===== src/rtl/hid_pkg.sv =====
// Shared definitions for the HID command path: command codes, operand widths
// and framebuffer geometry, imported by the decoder and the paint scheduler.
package hid_pkg;

  localparam logic [2:0] CMD_NOP       = 3'd0;
  localparam logic [2:0] CMD_MOVE      = 3'd1;
  localparam logic [2:0] CMD_DRAW      = 3'd2;
  localparam logic [2:0] CMD_ERASE     = 3'd3;
  localparam logic [2:0] CMD_SET_COLOR = 3'd4;
  localparam logic [2:0] CMD_CLEAR     = 3'd5;
  localparam logic [2:0] CMD_FILL      = 3'd6;
  localparam logic [2:0] CMD_RSVD      = 3'd7;

  localparam int CMD_W     = 3;
  localparam int COORD_W   = 6;
  localparam int FB_ADDR_W = 12;
  localparam int FB_PIXELS = 4096;

  typedef struct packed {
    logic [CMD_W-1:0]   cmd;
    logic [COORD_W-1:0] x;
    logic [COORD_W-1:0] y;
  } cmd_entry_t;

  typedef enum logic [1:0] {
    ST_IDLE  = 2'd0,
    ST_WRITE = 2'd1,
    ST_FILL  = 2'd2
  } sched_state_e;

endpackage


===== src/rtl/cmd_fifo.sv =====
// Synchronous command FIFO with first-word fall-through read data.
// A push while full is still taken when a pop lands in the same cycle.
module cmd_fifo #(
  parameter int DEPTH = 4,
  parameter int WIDTH = 15
) (
  input  logic             clk,
  input  logic             rst_n,
  input  logic             push_i,
  input  logic             pop_i,
  input  logic [WIDTH-1:0] wdata_i,
  output logic [WIDTH-1:0] rdata_o,
  output logic             full_o,
  output logic             empty_o,
  output logic             drop_o
);

  localparam int PTR_W = $clog2(DEPTH);

  logic [WIDTH-1:0] mem_q [DEPTH];
  logic [PTR_W-1:0] wr_ptr_q;
  logic [PTR_W-1:0] rd_ptr_q;
  logic [PTR_W:0]   count_q;
  logic             do_push;
  logic             do_pop;

  assign full_o  = (count_q == (PTR_W + 1)'(DEPTH));
  assign empty_o = (count_q == '0);
  assign do_pop  = pop_i && !empty_o;
  assign do_push = push_i && (!full_o || do_pop);
  assign drop_o  = push_i && !do_push;
  assign rdata_o = mem_q[rd_ptr_q];

  always_ff @(posedge clk) begin
    if (do_push) mem_q[wr_ptr_q] <= wdata_i;
  end

  // Pointers wrap naturally because DEPTH is a power of two.
  always_ff @(posedge clk or negedge rst_n) begin
    if (!rst_n) begin
      wr_ptr_q <= '0;
      rd_ptr_q <= '0;
      count_q  <= '0;
    end else begin
      if (do_push) wr_ptr_q <= wr_ptr_q + 1'b1;
      if (do_pop)  rd_ptr_q <= rd_ptr_q + 1'b1;
      case ({do_push, do_pop})
        2'b10:   count_q <= count_q + 1'b1;
        2'b01:   count_q <= count_q - 1'b1;
        default: count_q <= count_q;
      endcase
    end
  end

endmodule


===== src/rtl/paint_cmd_scheduler.sv =====
// Executes queued HID commands against the framebuffer write port.
// state | meaning: IDLE pop/decode next command; WRITE single pixel until ack; FILL sweep 0..4095
module paint_cmd_scheduler
  import hid_pkg::*;
#(
  parameter int DEPTH   = 4,
  parameter int COLOR_W = 3
) (
  input  logic                 clk,
  input  logic                 reset_n,
  input  logic [CMD_W-1:0]     cmd_in,
  input  logic [COORD_W-1:0]   x_in,
  input  logic [COORD_W-1:0]   y_in,
  input  logic                 cmd_valid,
  output logic                 fb_req,
  output logic [FB_ADDR_W-1:0] fb_addr,
  output logic [COLOR_W-1:0]   fb_wdata,
  input  logic                 fb_ack,
  output logic [COORD_W-1:0]   cursor_x,
  output logic [COORD_W-1:0]   cursor_y,
  output logic [COLOR_W-1:0]   pen_color,
  output logic                 busy,
  output logic                 overflow
);

  cmd_entry_t             push_entry;
  cmd_entry_t             head;
  logic                   fifo_full;
  logic                   fifo_empty;
  logic                   fifo_drop;
  logic                   pop;
  logic                   xfer;

  sched_state_e           state_q, state_d;
  logic [FB_ADDR_W-1:0]   addr_q, addr_d;
  logic [COLOR_W-1:0]     wdata_q, wdata_d;
  logic [COLOR_W-1:0]     pen_q, pen_d;
  logic [COORD_W-1:0]     cur_x_q, cur_x_d;
  logic [COORD_W-1:0]     cur_y_q, cur_y_d;
  logic                   ovf_q;

  assign push_entry = '{cmd: cmd_in, x: x_in, y: y_in};
  assign pop        = (state_q == ST_IDLE) && !fifo_empty;
  assign xfer       = fb_req && fb_ack;

  cmd_fifo #(
    .DEPTH (DEPTH),
    .WIDTH ($bits(cmd_entry_t))
  ) u_fifo (
    .clk     (clk),
    .rst_n   (reset_n),
    .push_i  (cmd_valid),
    .pop_i   (pop),
    .wdata_i (push_entry),
    .rdata_o (head),
    .full_o  (fifo_full),
    .empty_o (fifo_empty),
    .drop_o  (fifo_drop)
  );

  // In FILL, addr_q doubles as the fill counter, so the address is the count.
  always_comb begin
    state_d = state_q;
    addr_d  = addr_q;
    wdata_d = wdata_q;
    pen_d   = pen_q;
    cur_x_d = cur_x_q;
    cur_y_d = cur_y_q;
    case (state_q)
      ST_IDLE: begin
        if (pop) begin
          case (head.cmd)
            CMD_MOVE: begin
              cur_x_d = head.x;
              cur_y_d = head.y;
            end
            CMD_SET_COLOR: pen_d = head.x[COLOR_W-1:0];
            CMD_DRAW: begin
              cur_x_d = head.x;
              cur_y_d = head.y;
              addr_d  = {head.y, head.x};
              wdata_d = pen_q;
              state_d = ST_WRITE;
            end
            CMD_ERASE: begin
              addr_d  = {head.y, head.x};
              wdata_d = '0;
              state_d = ST_WRITE;
            end
            CMD_CLEAR: begin
              addr_d  = '0;
              wdata_d = '0;
              state_d = ST_FILL;
            end
            CMD_FILL: begin
              addr_d  = '0;
              wdata_d = pen_q;
              state_d = ST_FILL;
            end
            CMD_NOP, CMD_RSVD: ;
            default: ;
          endcase
        end
      end
      ST_WRITE: begin
        if (xfer) state_d = ST_IDLE;
      end
      ST_FILL: begin
        if (xfer) begin
          addr_d = addr_q + 1'b1;
          if (addr_q == FB_ADDR_W'(FB_PIXELS - 1)) state_d = ST_IDLE;
        end
      end
      default: state_d = ST_IDLE;
    endcase
  end

  always_ff @(posedge clk or negedge reset_n) begin
    if (!reset_n) begin
      state_q <= ST_IDLE;
      addr_q  <= '0;
      wdata_q <= '0;
      pen_q   <= COLOR_W'(1);
      cur_x_q <= '0;
      cur_y_q <= '0;
      ovf_q   <= 1'b0;
    end else begin
      state_q <= state_d;
      addr_q  <= addr_d;
      wdata_q <= wdata_d;
      pen_q   <= pen_d;
      cur_x_q <= cur_x_d;
      cur_y_q <= cur_y_d;
      if (fifo_drop) ovf_q <= 1'b1;
    end
  end

  assign fb_req    = (state_q != ST_IDLE);
  assign fb_addr   = addr_q;
  assign fb_wdata  = wdata_q;
  assign cursor_x  = cur_x_q;
  assign cursor_y  = cur_y_q;
  assign pen_color = pen_q;
  assign busy      = !fifo_empty || (state_q != ST_IDLE);
  assign overflow  = ovf_q;

  logic unused_full;
  assign unused_full = fifo_full;

endmodule


===== config.mk =====
export PLATFORM = ihp-sg13g2
export DESIGN_NAME = paint_cmd_scheduler
export DESIGN_NICKNAME = d
export VERILOG_FILES = /design/src/rtl/hid_pkg.sv /design/src/rtl/cmd_fifo.sv /design/src/rtl/paint_cmd_scheduler.sv
export SDC_FILE = /design/constraint.sdc
export NUM_CORES = 1
export LEC_CHECK = 0
export ABC_AREA = 1
export ABC_CLOCK_PERIOD_IN_PS = 5000
export BUFFER_PORTS_ARGS = -buffer_cell sg13g2_buf_2
export CAP_MARGIN = 25
export CORE_MARGIN = 20
export CORE_UTILIZATION = 55
export CTS_BUF_LIST = sg13g2_buf_8
export DETAILED_ROUTE_END_ITERATION = 8
export GPL_TIMING_DRIVEN = 0
export PLACE_DENSITY = 0.77
export SLEW_MARGIN = 0
export SYNTH_ARGS = -nofsm -noshare
export SYNTH_HDL_FRONTEND = slang
export SYNTH_HIERARCHICAL = 1
export SYNTH_SLANG_ARGS = --single-unit

===== constraint.sdc =====
create_clock -name clk -period 5 [get_ports clk]
set_input_delay 1 -clock clk [delete_from_list [all_inputs] [get_ports clk]]
set_output_delay 1 -clock clk [all_outputs]
set_load 0.03 [all_outputs]

===== ihp-sg13g2_excerpts/config.mk =====
# From ihp-sg13g2/config.mk (excerpt)
# The design's config.mk overrides what is set with ?=.
export DONT_USE_CELLS += \
sg13g2_lgcp_1 \
sg13g2_sighold \
sg13g2_slgcp_1 \
sg13g2_dfrbp_2
export IO_PLACER_V ?= Metal2
export IO_PLACER_H ?= Metal3
export CORE_MARGIN ?= 17.5
export PLACE_DENSITY ?= 0.65
export MIN_ROUTING_LAYER    ?= Metal2
export MAX_ROUTING_LAYER    ?= Metal5

===== ihp-sg13g2_excerpts/tech.lef =====
# From ihp-sg13g2/lef/sg13g2_tech.lef (excerpt)
LAYER Metal1
  TYPE ROUTING ;
  DIRECTION HORIZONTAL ;
  PITCH 0.42 ;
  WIDTH 0.16 ;
END Metal1
LAYER Metal2
  TYPE ROUTING ;
  DIRECTION VERTICAL ;
  PITCH 0.48 ;
  WIDTH 0.20 ;
END Metal2
LAYER Metal3
  TYPE ROUTING ;
  DIRECTION HORIZONTAL ;
  PITCH 0.42 ;
  WIDTH 0.20 ;
END Metal3
LAYER Metal4
  TYPE ROUTING ;
  DIRECTION VERTICAL ;
  PITCH 0.48 ;
  WIDTH 0.20 ;
END Metal4
LAYER Metal5
  TYPE ROUTING ;
  DIRECTION HORIZONTAL ;
  PITCH 0.42 ;
  WIDTH 0.20 ;
END Metal5
# From ihp-sg13g2/lef/sg13g2_stdcell.lef (excerpt)
SITE CoreSite
  CLASS CORE ;
  SIZE 0.48 BY 3.78 ;
END CoreSite

===== ihp-sg13g2_excerpts/setRC.tcl =====
# From ihp-sg13g2/setRC.tcl (excerpt)
# Resistance in kohm and capacitance in pF, per um of wire. Final timing uses extracted values instead.
set_layer_rc -layer Metal2 -resistance 2.53519E-03 -capacitance 1.69121E-04
set_layer_rc -layer Metal3 -resistance 1.54329E-03 -capacitance 1.82832E-04
set_layer_rc -layer Metal4 -resistance 6.31424E-04 -capacitance 1.66454E-04
set_layer_rc -layer Metal5 -resistance 6.84051E-04 -capacitance 8.57431E-05
set_wire_rc -signal -resistance 2.07259E-03 -capacitance 1.73072E-04
set_wire_rc -clock -resistance 2.48603E-03 -capacitance 1.44812E-04

===== ihp-sg13g2_excerpts/cells.lib =====
/* An excerpt, not the whole library; the values are those that the flow read. Cells: for some kinds
   of gate, the type with the most total area after synthesis of run 1. Some cells of the worst
   setup path after synthesis of run 1 are included. Some of that path's arcs have their delay
   table, in full. Where several tables fit an arc's edges, the slowest sets its delay; tables that
   set no delay on this path are left out. Further tables are examples, with their first few index
   points only. Other cells, attributes and tables are omitted. */
/* ihp-sg13g2/lib/sg13g2_stdcell_typ_1p20V_25C.lib */
library (sg13g2_stdcell_typ_1p20V_25C) {
  delay_model : table_lookup;
  capacitive_load_unit (1,pf);
  leakage_power_unit : "1pW";
  time_unit : "1ns";
  voltage_unit : "1V";
  input_threshold_pct_fall : 50;
  input_threshold_pct_rise : 50;
  nom_temperature : 25;
  nom_voltage : 1.2;
  output_threshold_pct_fall : 50;
  output_threshold_pct_rise : 50;
  slew_lower_threshold_pct_fall : 20;
  slew_lower_threshold_pct_rise : 20;
  slew_upper_threshold_pct_fall : 80;
  slew_upper_threshold_pct_rise : 80;
  operating_conditions (sg13g2_stdcell_typ_1p20V_25C) {
    process : 1;
    temperature : 25;
    voltage : 1.2;
  }
  power_lut_template (POWER_7x7ds1) {
    variable_1 : input_transition_time;
    variable_2 : total_output_net_capacitance;
  }
  lu_table_template (TIMING_DELAY_7x7ds1) {
    variable_1 : input_net_transition;
    variable_2 : total_output_net_capacitance;
  }
  power_lut_template (passive_POWER_7x1ds1) {
    variable_1 : input_transition_time;
  }
  cell (sg13g2_a21oi_1) {
    area : 9.072;
    cell_leakage_power : 114.477;
    pin (Y) {
      direction : "output";
      function : "!((A1*A2)+B1)";
      timing () {
        related_pin : "B1";
        timing_sense : negative_unate;
        timing_type : combinational;
        when : "(A1 * !A2)";
        cell_fall (TIMING_DELAY_7x7ds1) {
          index_1 ("0.0186, 0.0966, 0.174, 0.3294, 0.6408, 1.263, 2.5074");
          index_2 ("0.001, 0.0234, 0.039, 0.0648, 0.108, 0.18, 0.3");
          values ( \
            "0.0222611, 0.0743531, 0.10908, 0.166455, 0.262454, 0.422416, 0.68893", \
            "0.0440485, 0.120523, 0.158282, 0.216673, 0.31273, 0.47274, 0.739557", \
            "0.0556424, 0.155019, 0.199287, 0.263072, 0.361697, 0.521813, 0.78804", \
            "0.0705636, 0.206756, 0.263456, 0.340963, 0.451861, 0.618426, 0.885465", \
            "0.0902977, 0.282609, 0.35997, 0.462048, 0.600134, 0.793414, 1.07854", \
            "0.11463, 0.387467, 0.498386, 0.638619, 0.826027, 1.07259, 1.41312", \
            "0.142128, 0.521548, 0.682962, 0.887897, 1.14802, 1.48885, 1.93339" \
          );
        }
      }
    }
    pin (A1) {
      direction : "input";
      capacitance : 0.00301392;
      rise_capacitance : 0.00298592;
      fall_capacitance : 0.00304192;
    }
    pin (A2) {
      direction : "input";
      capacitance : 0.00304949;
      rise_capacitance : 0.00309582;
      fall_capacitance : 0.00300316;
    }
    pin (B1) {
      direction : "input";
      capacitance : 0.00287829;
      rise_capacitance : 0.0029488;
      fall_capacitance : 0.00280779;
    }
  }
  cell (sg13g2_buf_16) {
    area : 45.36;
    cell_leakage_power : 1385.39;
    pin (X) {
      direction : "output";
      function : "A";
    }
    pin (A) {
      direction : "input";
      capacitance : 0.0170499;
      rise_capacitance : 0.0173358;
      fall_capacitance : 0.016764;
    }
  }
  cell (sg13g2_dfrbpq_1) {
    area : 48.9888;
    cell_leakage_power : 510.516;
    pin (Q) {
      direction : "output";
      function : "IQ";
    }
    pin (CLK) {
      direction : "input";
      capacitance : 0.00276968;
      rise_capacitance : 0.00296935;
      fall_capacitance : 0.00253673;
      internal_power () {
        rise_power (passive_POWER_7x1ds1) {
          index_1 ("0.0186, 0.0966");
          values ( \
            "0.0110468, 0.0106605" \
          );
        }
      }
    }
    pin (D) {
      direction : "input";
      capacitance : 0.00141962;
      rise_capacitance : 0.00140953;
      fall_capacitance : 0.00142972;
    }
    pin (RESET_B) {
      direction : "input";
      capacitance : 0.00508666;
      rise_capacitance : 0.00509659;
      fall_capacitance : 0.00507838;
    }
    ff (IQ,IQN) {
      clear : "RESET_B'";
      clocked_on : "CLK";
      next_state : "D";
    }
  }
  cell (sg13g2_nand2_1) {
    area : 7.2576;
    cell_leakage_power : 81.2456;
    pin (Y) {
      direction : "output";
      function : "!(A*B)";
      timing () {
        related_pin : "A";
        timing_sense : negative_unate;
        timing_type : combinational;
        cell_rise (TIMING_DELAY_7x7ds1) {
          index_1 ("0.0186, 0.0966, 0.174, 0.3294, 0.6408, 1.263, 2.5074");
          index_2 ("0.001, 0.0234, 0.039, 0.0648, 0.108, 0.18, 0.3");
          values ( \
            "0.022718, 0.0868603, 0.130096, 0.20142, 0.320847, 0.520133, 0.85146", \
            "0.0437056, 0.129513, 0.174291, 0.246105, 0.365471, 0.565524, 0.89649", \
            "0.0541793, 0.163308, 0.213434, 0.287968, 0.407899, 0.606988, 0.938816", \
            "0.0673349, 0.215685, 0.278617, 0.36541, 0.493274, 0.695091, 1.0268", \
            "0.0822709, 0.29173, 0.37664, 0.49014, 0.644312, 0.865312, 1.20561", \
            "0.0964593, 0.388683, 0.511224, 0.665425, 0.871485, 1.1448, 1.53076", \
            "0.10454, 0.507495, 0.681373, 0.905076, 1.19194, 1.56387, 2.05647" \
          );
        }
      }
    }
    pin (A) {
      direction : "input";
      capacitance : 0.00288593;
      rise_capacitance : 0.00292764;
      fall_capacitance : 0.00284422;
    }
    pin (B) {
      direction : "input";
      capacitance : 0.00297812;
      rise_capacitance : 0.00309603;
      fall_capacitance : 0.0028602;
    }
  }
  cell (sg13g2_o21ai_1) {
    area : 9.072;
    cell_leakage_power : 126.64;
    pin (Y) {
      direction : "output";
      function : "!((A1+A2)*B1)";
      internal_power () {
        related_pin : "B1";
        rise_power (POWER_7x7ds1) {
          index_1 ("0.0186, 0.0966");
          index_2 ("0.001, 0.0234, 0.039");
          values ( \
            "0.00172614, 0.00224959, 0.00224182", \
            "0.00156982, 0.00200902, 0.00204874" \
          );
        }
      }
    }
    pin (A1) {
      direction : "input";
      capacitance : 0.00337155;
      rise_capacitance : 0.00346418;
      fall_capacitance : 0.00327892;
    }
    pin (A2) {
      direction : "input";
      capacitance : 0.0033406;
      rise_capacitance : 0.00352754;
      fall_capacitance : 0.00315366;
    }
    pin (B1) {
      direction : "input";
      capacitance : 0.00320963;
      rise_capacitance : 0.00329962;
      fall_capacitance : 0.00311964;
    }
  }
}

Use of the excerpt's cells after synthesis of run 1
{ "synth_cell_usage": {"columns": ["cell", "n", "area_um2"], "rows": [
  ["dfrbpq_1", 100, 4898.9],
  ["o21ai_1", 80, 725.8],
  ["nand2_1", 75, 544.3],
  ["a21oi_1", 46, 417.3],
  ["buf_16", 6, 272.2],
  ["types not in the excerpt (25)", 225, 2236.3],
  ["all cells", 532, 9094.8]
]} }

Cell delays on the worst setup path before layout of run 1
No wires, ideal clock.
{ "synth_path_start": {"kind": "register to register", "launch_clock_arrival_ns": 0.0000} }
{ "synth_path_arcs": {"columns": ["cell", "pins", "edges", "in_slew_ns", "load_cap_pF", "arc_delay_ns"], "rows": [
  ["dfrbpq_1", "CLK to Q", "rise to fall", 0.0000, 0.0022, 0.1483],
  ["buf_1", "A to X", "fall to fall", 0.0180, 0.0191, 0.0970],
  ["inv_1", "A to Y", "fall to rise", 0.0672, 0.0200, 0.0994],
  ["buf_1", "A to X", "rise to rise", 0.0939, 0.0322, 0.1727],
  ["a21oi_1", "B1 to Y", "rise to fall", 0.1394, 0.0031, 0.0589],
  ["a22oi_1", "A1 to Y", "fall to rise", 0.0582, 0.0145, 0.1493],
  ["nand2_2", "B to Y", "rise to fall", 0.1613, 0.0240, 0.1328],
  ["a21oi_2", "A1 to Y", "fall to rise", 0.0956, 0.0095, 0.0935],
  ["o21ai_1", "A2 to Y", "rise to fall", 0.0698, 0.0112, 0.1013],
  ["nand2_1", "A to Y", "fall to rise", 0.0874, 0.0058, 0.0592],
  ["nand3_1", "A to Y", "rise to fall", 0.0472, 0.0147, 0.1394],
  ["buf_4", "A to X", "fall to fall", 0.1451, 0.0304, 0.1364],
  ["o21ai_1", "A2 to Y", "fall to rise", 0.0420, 0.0031, 0.0821],
  ["a22oi_1", "B2 to Y", "rise to fall", 0.0705, 0.0014, 0.0534]
]} }
{ "synth_path_end": {"t_arrival_ns": 1.5238, "required_ns": 4.8731, "slack_ns": 3.3494} }

==> qor.csv, run 1 <==
metric,value,unit
outcome,"complete, but fails checks",
violations,fanout limit,
syn-cell-area,9090,um2
fillCellCount,779,
rsz0062_at_grt,no,
io_buffer_count,51,
die_area,28400,um2
post_cts_resized,0,
cp_max_fo,8,
nWellTaps,0,
fmax,383,MHz
setup-tns-final,0,ns
holdPathStages,2,
ir_drop,5.36,mV
cp.arrival,2.71,ns
drive_gt1_share,20.8,%
p_switching,1.21,mW
layout_common_cells,"dfrbpq_1, o21ai_1, nand2_1, inv_1, tiehi",
end_kind,flop,
path_class,reg -> reg,
seqPwrFrac,49.1,%
crit_path_start,u_fifo/rd_ptr_q[1],
ant_nets,0,
grt_max_degree,17,
drt-pass1-iter-count,5,
finalMaxSlewViolations,0,
die_w,169,um
post-cts-setup-buffers,0,
p_clk_share,12.6,%
hp-start,u_fifo/mem_q[0][2],
initial_core_util,56.8,%
synthToLayoutAreaGrowth,17.4,%
place.gp.congestion,0.502,
ios,52,
clk_root_buffer_cell,buf_8,
syn_area_per_cell,17.1,um2
grt_pass1_wl,28600,um
via_per_inst,6.00,
die_h,169,um
rows,33,
antenna_cells,0,
num_vias,4209,
drv_fanout,1,
route.metal4.wl,1320,um
period_minus_slack,2.61,ns
dp_hpwl,14700,um
drv_cap,0,
cts.sink_count,100,
cts_tree,done,
p_total,3.60,mW
multi_input_comb_area,3270,um2
post_drt_wl_per_cell,26.9,um
fin_nets,710,
wl_metal2,9360,um
path_clk_slew,0.03,ns
antenna_found_initial,0,
hold_viol,0,
fin_worst_skew,0.00425,ns
cts_made_buffers,17,
drt-total-wl,18900,um
syn_inst,531,
topRoutingLayerUsed,Metal5,
clockBufferDepth,2,
drt-initial-drc-count,300,
placed_area,10200,um2
cts_hold_buf,0,
final_common_cell,dfrbpq_1,
core,16000,um2
max_slew_margin,81.1,%
wl_metal3,8130,um
fin_crit_sh,52.2,%
comb_power_share,38.3,%
cellLeakagePower,401,nW
drc,0,
r2r_cells,15,
start_kind,flop,
power.density,338,nW/um2
setup_viol,0,
htree_levels,4,
internal_power,2.39,mW
hold_path.class,reg -> reg,
required,5.10,ns
tightest_slew,0.474,ns
clock_latency,0.23,ns
regArea,4900,um2
overflow,0,
grt_pass1_vias,4202,
design_area,10700,um2
sw_frac_of_total,33.7,%
track_usage,9.09,%
ys.warnings.count,4,
r2r_start,u_fifo/rd_ptr_q[1],
-- flip-flops by register name, indices dropped and copies added (netlist names) --
register,count
pen_color,3
state_q,2
u_fifo/mem_q,60
overflow,1
u_fifo/wr_ptr_q,2
u_fifo/rd_ptr_q,2
cursor_y,6
u_fifo/count_q,3
fb_wdata,3
fb_addr,12
cursor_x,6
-- area by class of cell --
cell class                      count  share of cell area, %
Clock buffer                       17                   3.76
Timing Repair Buffer               82                   6.45
Inverter                           53                   2.79
Tie cell                           60                   4.08
Clock inverter                     12                  0.612
Multi-Input combinational cell    348                   30.7
Sequential cell                   100                   45.9
Buffer                             29                   5.73
-- per-stage QoR --
stage	setup WS, ns	instances	hold slack (ns)	utilization (%)
final	2.39	701	0.290	66.7
after global routing	2.16	701	0.297	66.7
after CTS	2.44	701	0.289	66.7
after detailed placement	2.48	672	0.279	63.8
after global placement	2.80	641	0.275	62.4
after floorplan	3.35	590	0.267	-
-- layer usage --
layer,vias up,GRT usage (%)
Metal1,2116,-
Metal2,1917,23.5
Metal3,172,13.6
Metal4,4,0.564
Metal5,-,0
-- worst paths after layout --
| check | end | slack (ns) |
|---|---|---|
| worst min register to register | u_fifo/mem_q[0][2] | 0.29 |
| worst min-delay path | u_fifo/mem_q[0][2] | 0.29 |
| max in group asynchronous | fb_addr[4] | 3.31 |
| min in group asynchronous | fb_addr[6] | 1.14 |
| worst max-delay path | fb_addr[4] | 2.39 |
| worst max register to register | fb_addr[4] | 2.39 |
-- critical path: stages, from the launching register on --
cell and delay [ns]:
dfrbpq_1 0.16, buf_1 0.15, inv_1 0.19, buf_1 0.17, buf_1 0.24, a21oi_1 0.08, a22oi_1 0.25, nand2_2 0.19
a21oi_2 0.13, o21ai_1 0.14, nand2_1 0.09, nand3_1 0.21, buf_4 0.14, buf_1 0.15, o21ai_1 0.12, a22oi_1 0.07
-- power groups by stage --
stage / registers (mW) / clock network (mW) / logic (mW)
2_1_floorplan: 1.83 / 0 / 0.857
3_3_place_gp: 1.77 / 0 / 1.27
3_5_place_dp: 1.78 / 0 / 1.37
4_1_cts: 1.77 / 0.459 / 1.38
5_1_grt: 1.79 / 0.485 / 1.52
6_report: 1.77 / 0.455 / 1.38
No activity file was read; power rests on OpenSTA's default activity.
==> run 2, diff against run 1 <==
--- a/config.mk
+++ b/config.mk
@@ -5,16 +5,16 @@
 export SDC_FILE = /design/constraint.sdc
 export NUM_CORES = 1
 export LEC_CHECK = 0
-export ABC_AREA = 1
-export ABC_CLOCK_PERIOD_IN_PS = 5000
+export ABC_AREA = 0
+export ABC_CLOCK_PERIOD_IN_PS = 2100
 export BUFFER_PORTS_ARGS = -buffer_cell sg13g2_buf_2
 export CAP_MARGIN = 25
 export CORE_MARGIN = 20
-export CORE_UTILIZATION = 55
+export CORE_UTILIZATION = 54
 export CTS_BUF_LIST = sg13g2_buf_8
 export DETAILED_ROUTE_END_ITERATION = 8
 export GPL_TIMING_DRIVEN = 0
-export PLACE_DENSITY = 0.77
+export PLACE_DENSITY = 0.8
 export SLEW_MARGIN = 0
 export SYNTH_ARGS = -nofsm -noshare
 export SYNTH_HDL_FRONTEND = slang
==> constraint.sdc (replaced) <==
create_clock -name clk -period 2.1 [get_ports clk]
set_input_delay 0.42 -clock clk [delete_from_list [all_inputs] [get_ports clk]]
set_output_delay 0.42 -clock clk [all_outputs]
set_load 0.03 [all_outputs]
==> run 2 against run 1 <==
The run still ends with fanout limit unresolved. Non-clock buffer count decreased by 17. Core utilization increased by 0.49 points. Critical path type unchanged. Clock power rose by 140%. Flip-flop and latch count stayed put. Synthesized cell count decreased by 30%. Fmax increased by 32%. Critical path depth is 2 lower. Hold slack improved by 0.015 ns.
==> qor.csv, run 2 <==
metric,value,unit,change
outcome,"complete, but fails checks",,
violations,fanout limit,,
syn-cell-area,8670,um2,-4.6%
ir_drop,12.1,mV,+130%
cellLeakagePower,387,nW,-3.7%
fin_crit_sh,94.3,%,+42 points
clk_root_buffer_cell,buf_8,,
holdPathStages,2,,unchanged
cp.depth,13,,-2
r2r-end,u_fifo/mem_q[3][7],,
cts_made_buffers,17,,unchanged
r2r_start,u_fifo/count_q[0],,
fillCellCount,683,,-12%
final_common_cell,dfrbpq_1,,
drt-pass1-iter-count,4,,-1
dp_hpwl,11700,um,-20%
synthToLayoutAreaGrowth,18.5,%,
placed_area,9700,um2,-4.9%
die_h,167,um,-1.1%
core,15300,um2,-4.5%
syn_inst,372,,-30%
hold_ws,0.305,ns,+0.0153 ns
setup_viol,0,,unchanged
overflow,0,,unchanged
crit_path_start,u_fifo/count_q[0],,
ys.warnings.count,4,,unchanged
power.density,620,nW/um2,+84%
syn_area_per_cell,23.3,um2,+36%
path_class,reg -> reg,,
largest-register,u_fifo/mem_q,,
period_minus_slack,1.98,ns,-0.632 ns
cpMaxStageDelayCell,dfrbpq_1,,
drive_gt1_share,20.3,%,-0.49 points
largest_reg_flops,60,,unchanged
cp_max_fo,8,,unchanged
drt-total-wl,15400,um,-18%
p_clk_share,16.8,%,+4.2 points
grt_pass1_vias,3457,,-18%
path_cells,nor3_2 > or3_1 > buf_4 > inv_1 > buf_8 > buf_1 > nor2b_2 > a21oi_2 > and2_1 > buf_2 > buf_8 > buf_2 > mux2_1,,
nWellTaps,0,,unchanged
sw_frac_of_total,21.9,%,-12 points
p_switching,1.39,mW,+15%
antenna_found_initial,0,,unchanged
initial_core_util,56.7,%,-0.089 points
start_kind,flop,,
path_delay_family,buffers and inverters,,
drc,0,,unchanged
cts_tree,done,,
grt_pass1_wl,24000,um,-16%
htree_levels,4,,unchanged
finalMaxSlewViolations,0,,unchanged
clockBufferDepth,2,,unchanged
seqPwrFrac,60.2,%,+11 points
via_per_inst,6.22,,+3.6%
drv_cap,0,,unchanged
grt_max_degree,17,,unchanged
hold_viol,0,,unchanged
antenna_cells,0,,unchanged
post_drt_wl_per_cell,28.7,um,+6.7%
fin_worst_skew,0.00330,ns,-0.000954 ns
fin_cells,536,,-24%
regToRegSetupSlack,0.12,ns,-2.27 ns
fin_nets,545,,-23%
hold_path_end,pen_color[0],,
drt-initial-drc-count,250,,-17%
end_kind,flop,,
io_buffer_count,51,,unchanged
num_vias,3334,,-21%
design_area,10300,um2,-3.8%
comb_power_share,23.0,%,-15 points
cp.arrival,2.09,ns,-0.62 ns
cts.sink_count,100,,unchanged
r2r_cells,13,,-2
tightest_slew,0.327,ns,-0.147 ns
die_w,167,um,-1.1%
place.gp.congestion,0.533,,+6.1%
slowest_delay,0.26,ns,about the same
setup-tns-final,0,ns,unchanged
track_usage,7.58,%,-1.5 points
internal_power,4.97,mW,+110%
hp-start,pen_color[0],,
required,2.21,ns,-2.89 ns
clock_latency,0.23,ns,about the same
max_slew_margin,87.0,%,+5.9 points
cp.buffers_inverters,7,,+1
post-route-util,67.2,%,+0.49 points
dp_cells,502,,-25%
ios,52,,unchanged
hold_path.class,reg -> reg,,
layout_common_cells,"dfrbpq_1, mux2_1, buf_2, tiehi, inv_1",,
fmax,505,MHz,+32%
rows,32,,-3.0%
ant_nets,0,,unchanged
path_clk_slew,0.03,ns,about the same
die_area,27800,um2,-2.2%
drv_fanout,1,,unchanged
## run 2: per-stage QoR
stage                     power, mW  setup WS [ns]
after CTS                      6.37         0.0115
after global placement         5.18          0.109
after detailed placement       5.28         -0.410
after floorplan                4.85          0.430
after global routing           6.63      -0.000493
final                          6.37          0.120
## run 2: cell type report
class / instances / area, um2 / share of cell area, %
Buffer: 17 / 254 / 2.47
Clock buffer: 17 / 401 / 3.91
Clock inverter: 12 / 65.3 / 0.636
Inverter: 12 / 65.3 / 0.636
Multi-Input combinational cell: 241 / 3460 / 33.7
Sequential cell: 100 / 4900 / 47.7
Tie cell: 60 / 435 / 4.24
Timing Repair Buffer: 77 / 688 / 6.70
## run 2: timing repair
item,4_1_cts,5_1_grt
hold buffers,0,0
resized for setup,12,5
setup buffers,1,5
endpoints found under the setup margin,55,39
cloned,0,0
pin swaps,2,3
## run 2: worst min-delay path, cell delays in order (launching register included)
cell	delay, ns
dfrbpq_1	0.19
nand2_1	0.04
o21ai_1	0.04
## run 2: layer usage
| layer | vias up | global-route usage, % | wire [um] |
|---|---|---|---|
| Metal1 | 1707 | - | - |
| Metal2 | 1538 | 19.5 | 8230 |
| Metal3 | 89 | 11.6 | 6590 |
| Metal5 | - | 0 | 0 |
| Metal4 | 0 | 0.161 | 568 |
## run 2: worst max path at each step
stage | to | slack (ns)
after global routing | u_fifo/mem_q[3][11] | -0.0005
final | u_fifo/mem_q[3][7] | 0.12
after detailed placement | fb_addr[6] | -0.41
after floorplan | cursor_x[0] | 0.43
after CTS | u_fifo/mem_q[1][1] | 0.01
after global placement | fb_addr[6] | 0.11
## run 2: power by group through the flow
stage	Sequential [mW]	Combinational [mW]	Clock, mW
floorplan	3.82	1.03	0
global placement	3.82	1.35	0
detailed placement	3.86	1.43	0
CTS	3.84	1.45	1.09
global route	3.89	1.59	1.16
finish	3.83	1.46	1.07
==> run 3, diff against run 2 <==
--- a/config.mk
+++ b/config.mk
@@ -6,7 +6,7 @@
 export NUM_CORES = 1
 export LEC_CHECK = 0
 export ABC_AREA = 0
-export ABC_CLOCK_PERIOD_IN_PS = 2100
+export ABC_CLOCK_PERIOD_IN_PS = 2400
 export BUFFER_PORTS_ARGS = -buffer_cell sg13g2_buf_2
 export CAP_MARGIN = 25
 export CORE_MARGIN = 20
@@ -14,7 +14,7 @@
 export CTS_BUF_LIST = sg13g2_buf_8
 export DETAILED_ROUTE_END_ITERATION = 8
 export GPL_TIMING_DRIVEN = 0
-export PLACE_DENSITY = 0.8
+export PLACE_DENSITY = 0.76
 export SLEW_MARGIN = 0
 export SYNTH_ARGS = -nofsm -noshare
 export SYNTH_HDL_FRONTEND = slang
==> constraint.sdc (replaced) <==
create_clock -name clk -period 2.4 [get_ports clk]
set_input_delay 0.48 -clock clk [delete_from_list [all_inputs] [get_ports clk]]
set_output_delay 0.48 -clock clk [all_outputs]
set_load 0.005 [all_outputs]
==> run 3 against run 2 <==
The run still ends with fanout limit unresolved. Clock skew rose by 0.00054 ns. Register-to-register slack improved by 0.02 ns. Critical path depth fell by 2. Setup slack improved by 0.017 ns. Hold slack improved by 0.0067 ns. Power fell by 14%. Sequential power fell by 13%. First-iteration DRC count fell by 18%. Clock-buffer cell count did not move. Combinational power fell by 18%. Critical path type unchanged. Critical endpoint is now cursor_x[2]. Largest cell class unchanged.
==> qor.csv, run 3 (same netlist as run 2, synthesis figures left out) <==
metric,value,unit,change
drt-total-wl,15200,um,-1.5%
setup_viol,0,,unchanged
tightest_slew,0.302,ns,-0.0254 ns
die_h,167,um,unchanged
cp_max_fo,8,,unchanged
sw_frac_of_total,20.9,%,-0.96 points
layout_common_cells,"dfrbpq_1, mux2_1, tiehi, buf_2, buf_1",,
cp.arrival,2.37,ns,+0.28 ns
track_usage,7.46,%,-0.12 points
cpMaxStageDelayCell,mux4_1,,
hold_path.class,reg -> reg,,
clock_latency,0.23,ns,about the same
design_area,10200,um2,-0.35%
rows,32,,unchanged
antenna_cells,0,,unchanged
drv_cap,0,,unchanged
cellLeakagePower,388,nW,+0.33%
core,15300,um2,unchanged
cts_made_buffers,17,,unchanged
grt_pass1_wl,23800,um,-0.84%
fmax,442,MHz,-13%
internal_power,4.34,mW,-13%
path_class,reg -> reg,,
initial_core_util,56.7,%,unchanged
p_clk_share,17.2,%,+0.4 points
drc,0,,unchanged
fin_nets,545,,unchanged
htree_levels,4,,unchanged
overflow,0,,unchanged
power.density,537,nW/um2,-13%
nWellTaps,0,,unchanged
holdPathStages,2,,unchanged
start_kind,flop,,
p_switching,1.15,mW,-18%
dp_hpwl,11500,um,-2.2%
outcome,"complete, but fails checks",,
io_buffer_count,51,,unchanged
die_w,167,um,unchanged
hold_viol,0,,unchanged
p_total,5.49,mW,-14%
ios,52,,unchanged
grt_max_degree,17,,unchanged
drv_fanout,1,,unchanged
fin_cells,536,,unchanged
max_slew_margin,88.0,%,+1.0 points
num_vias,3306,,-0.84%
violations,fanout limit,,
largest-register,u_fifo/mem_q,,
r2r_cells,11,,-2
drt-initial-drc-count,206,,-18%
cts_tree,done,,
ir_drop,7.88,mV,-35%
path_cells,buf_2 > buf_2 > buf_4 > mux4_1 > buf_1 > buf_1 > xnor2_1 > nor3_2 > buf_2 > buf_1 > mux2_1,,
fin_crit_sh,94.3,%,about the same
cts_hold_buf,0,,unchanged
antenna_found_initial,0,,unchanged
placed_area,9700,um2,unchanged
rsz0062_at_grt,no,,
fin_worst_skew,0.00384,ns,+0.000545 ns
largest_reg_flops,60,,unchanged
end_kind,flop,,
finalMaxSlewViolations,0,,unchanged
path_clk_slew,0.03,ns,about the same
drive_gt1_share,18.7,%,-1.7 points
seqPwrFrac,61.0,%,+0.8 points
comb_power_share,21.8,%,-1.2 points
via_per_inst,6.17,,-0.84%
ant_nets,0,,unchanged
fillCellCount,668,,-2.2%
final_common_cell,dfrbpq_1,,
post_drt_wl_per_cell,28.3,um,-1.5%
clockBufferDepth,2,,unchanged
clk_root_buffer_cell,buf_8,,
cts.sink_count,100,,unchanged
synthToLayoutAreaGrowth,18.0,%,
grt_pass1_vias,3434,,-0.67%
drt-pass1-iter-count,4,,unchanged
period_minus_slack,2.26,ns,+0.283 ns
die_area,27800,um2,unchanged
dp_cells,502,,unchanged
place.gp.congestion,0.537,,+0.86%
required,2.51,ns,+0.30 ns
slowest_delay,0.27,ns,about the same
-- run 3: repair_timing --
item                                   CTS  global route
pin swaps                                0             2
setup endpoints to repair               15            23
endpoints found under the hold margin    0             0
gates resized for setup                  1             2
setup buffers                            0             5
-- run 3: critical path, delay by kind of cell, from the launching register on --
family,cells,cell delay (ns)
multiplexers,2,0.51
AND/OR/NAND/NOR,1,0.14
buffers and inverters,7,1.18
flip-flops,1,0.17
XOR/XNOR,1,0.14
-- run 3: final cells by class --
| type | instances | area [um2] | share of cell area [%] |
|---|---|---|---|
| clock inverters | 12 | 65.3 | 0.639 |
| multi-input cells | 241 | 3440 | 33.7 |
| clock buffers | 17 | 401 | 3.92 |
| plain buffers | 18 | 250 | 2.45 |
| repair buffers | 76 | 670 | 6.54 |
| inverters | 12 | 65.3 | 0.639 |
| tie cells | 60 | 435 | 4.26 |
| flip-flops and latches | 100 | 4900 | 47.9 |
-- run 3: power by group through the flow --
| stage | Combinational, mW | Clock [mW] | Sequential, mW |
|---|---|---|---|
| final | 1.20 | 0.942 | 3.35 |
| after global routing | 1.30 | 1.01 | 3.40 |
| after detailed placement | 1.17 | 0 | 3.37 |
| after floorplan | 0.903 | 0 | 3.28 |
| after CTS | 1.19 | 0.955 | 3.35 |
| after global placement | 1.13 | 0 | 3.35 |
-- run 3: worst paths after layout --
| check | start | endpoint | slack [ns] |
|---|---|---|---|
| max | u_fifo/rd_ptr_q[0] | cursor_x[2] | 0.14 |
| min | fb_addr[7] | fb_addr[7] | 0.31 |
| max reg2reg | u_fifo/rd_ptr_q[0] | cursor_x[2] | 0.14 |
| min reg2reg | fb_addr[7] | fb_addr[7] | 0.31 |
| max in group asynchronous | reset_n | u_fifo/count_q[1] | 1.39 |
| min in group asynchronous | reset_n | pen_color[0] | 0.61 |
-- run 3: routing by layer --
metal	vias up	part of all wire, %	wire, um	track usage [%]
Metal5	-	0.020	3	0
Metal4	2	4.5	685	0.0484
Metal3	101	43	6530	11.5
Metal2	1501	52	7950	19.1
Metal1	1702	-	-	-
-- run 3: per-stage QoR --
stage               utilization (%)  hold WS, ns  worst slack, ns  TNS (ns)
floorplan                         -        0.273            0.730         0
global placement               62.6        0.293            0.410         0
detailed placement             63.5        0.299          -0.0786    -0.987
CTS                            66.6        0.310           0.0620         0
global route                   67.0        0.324          0.00206         0
finish                         67.0        0.312            0.136         0
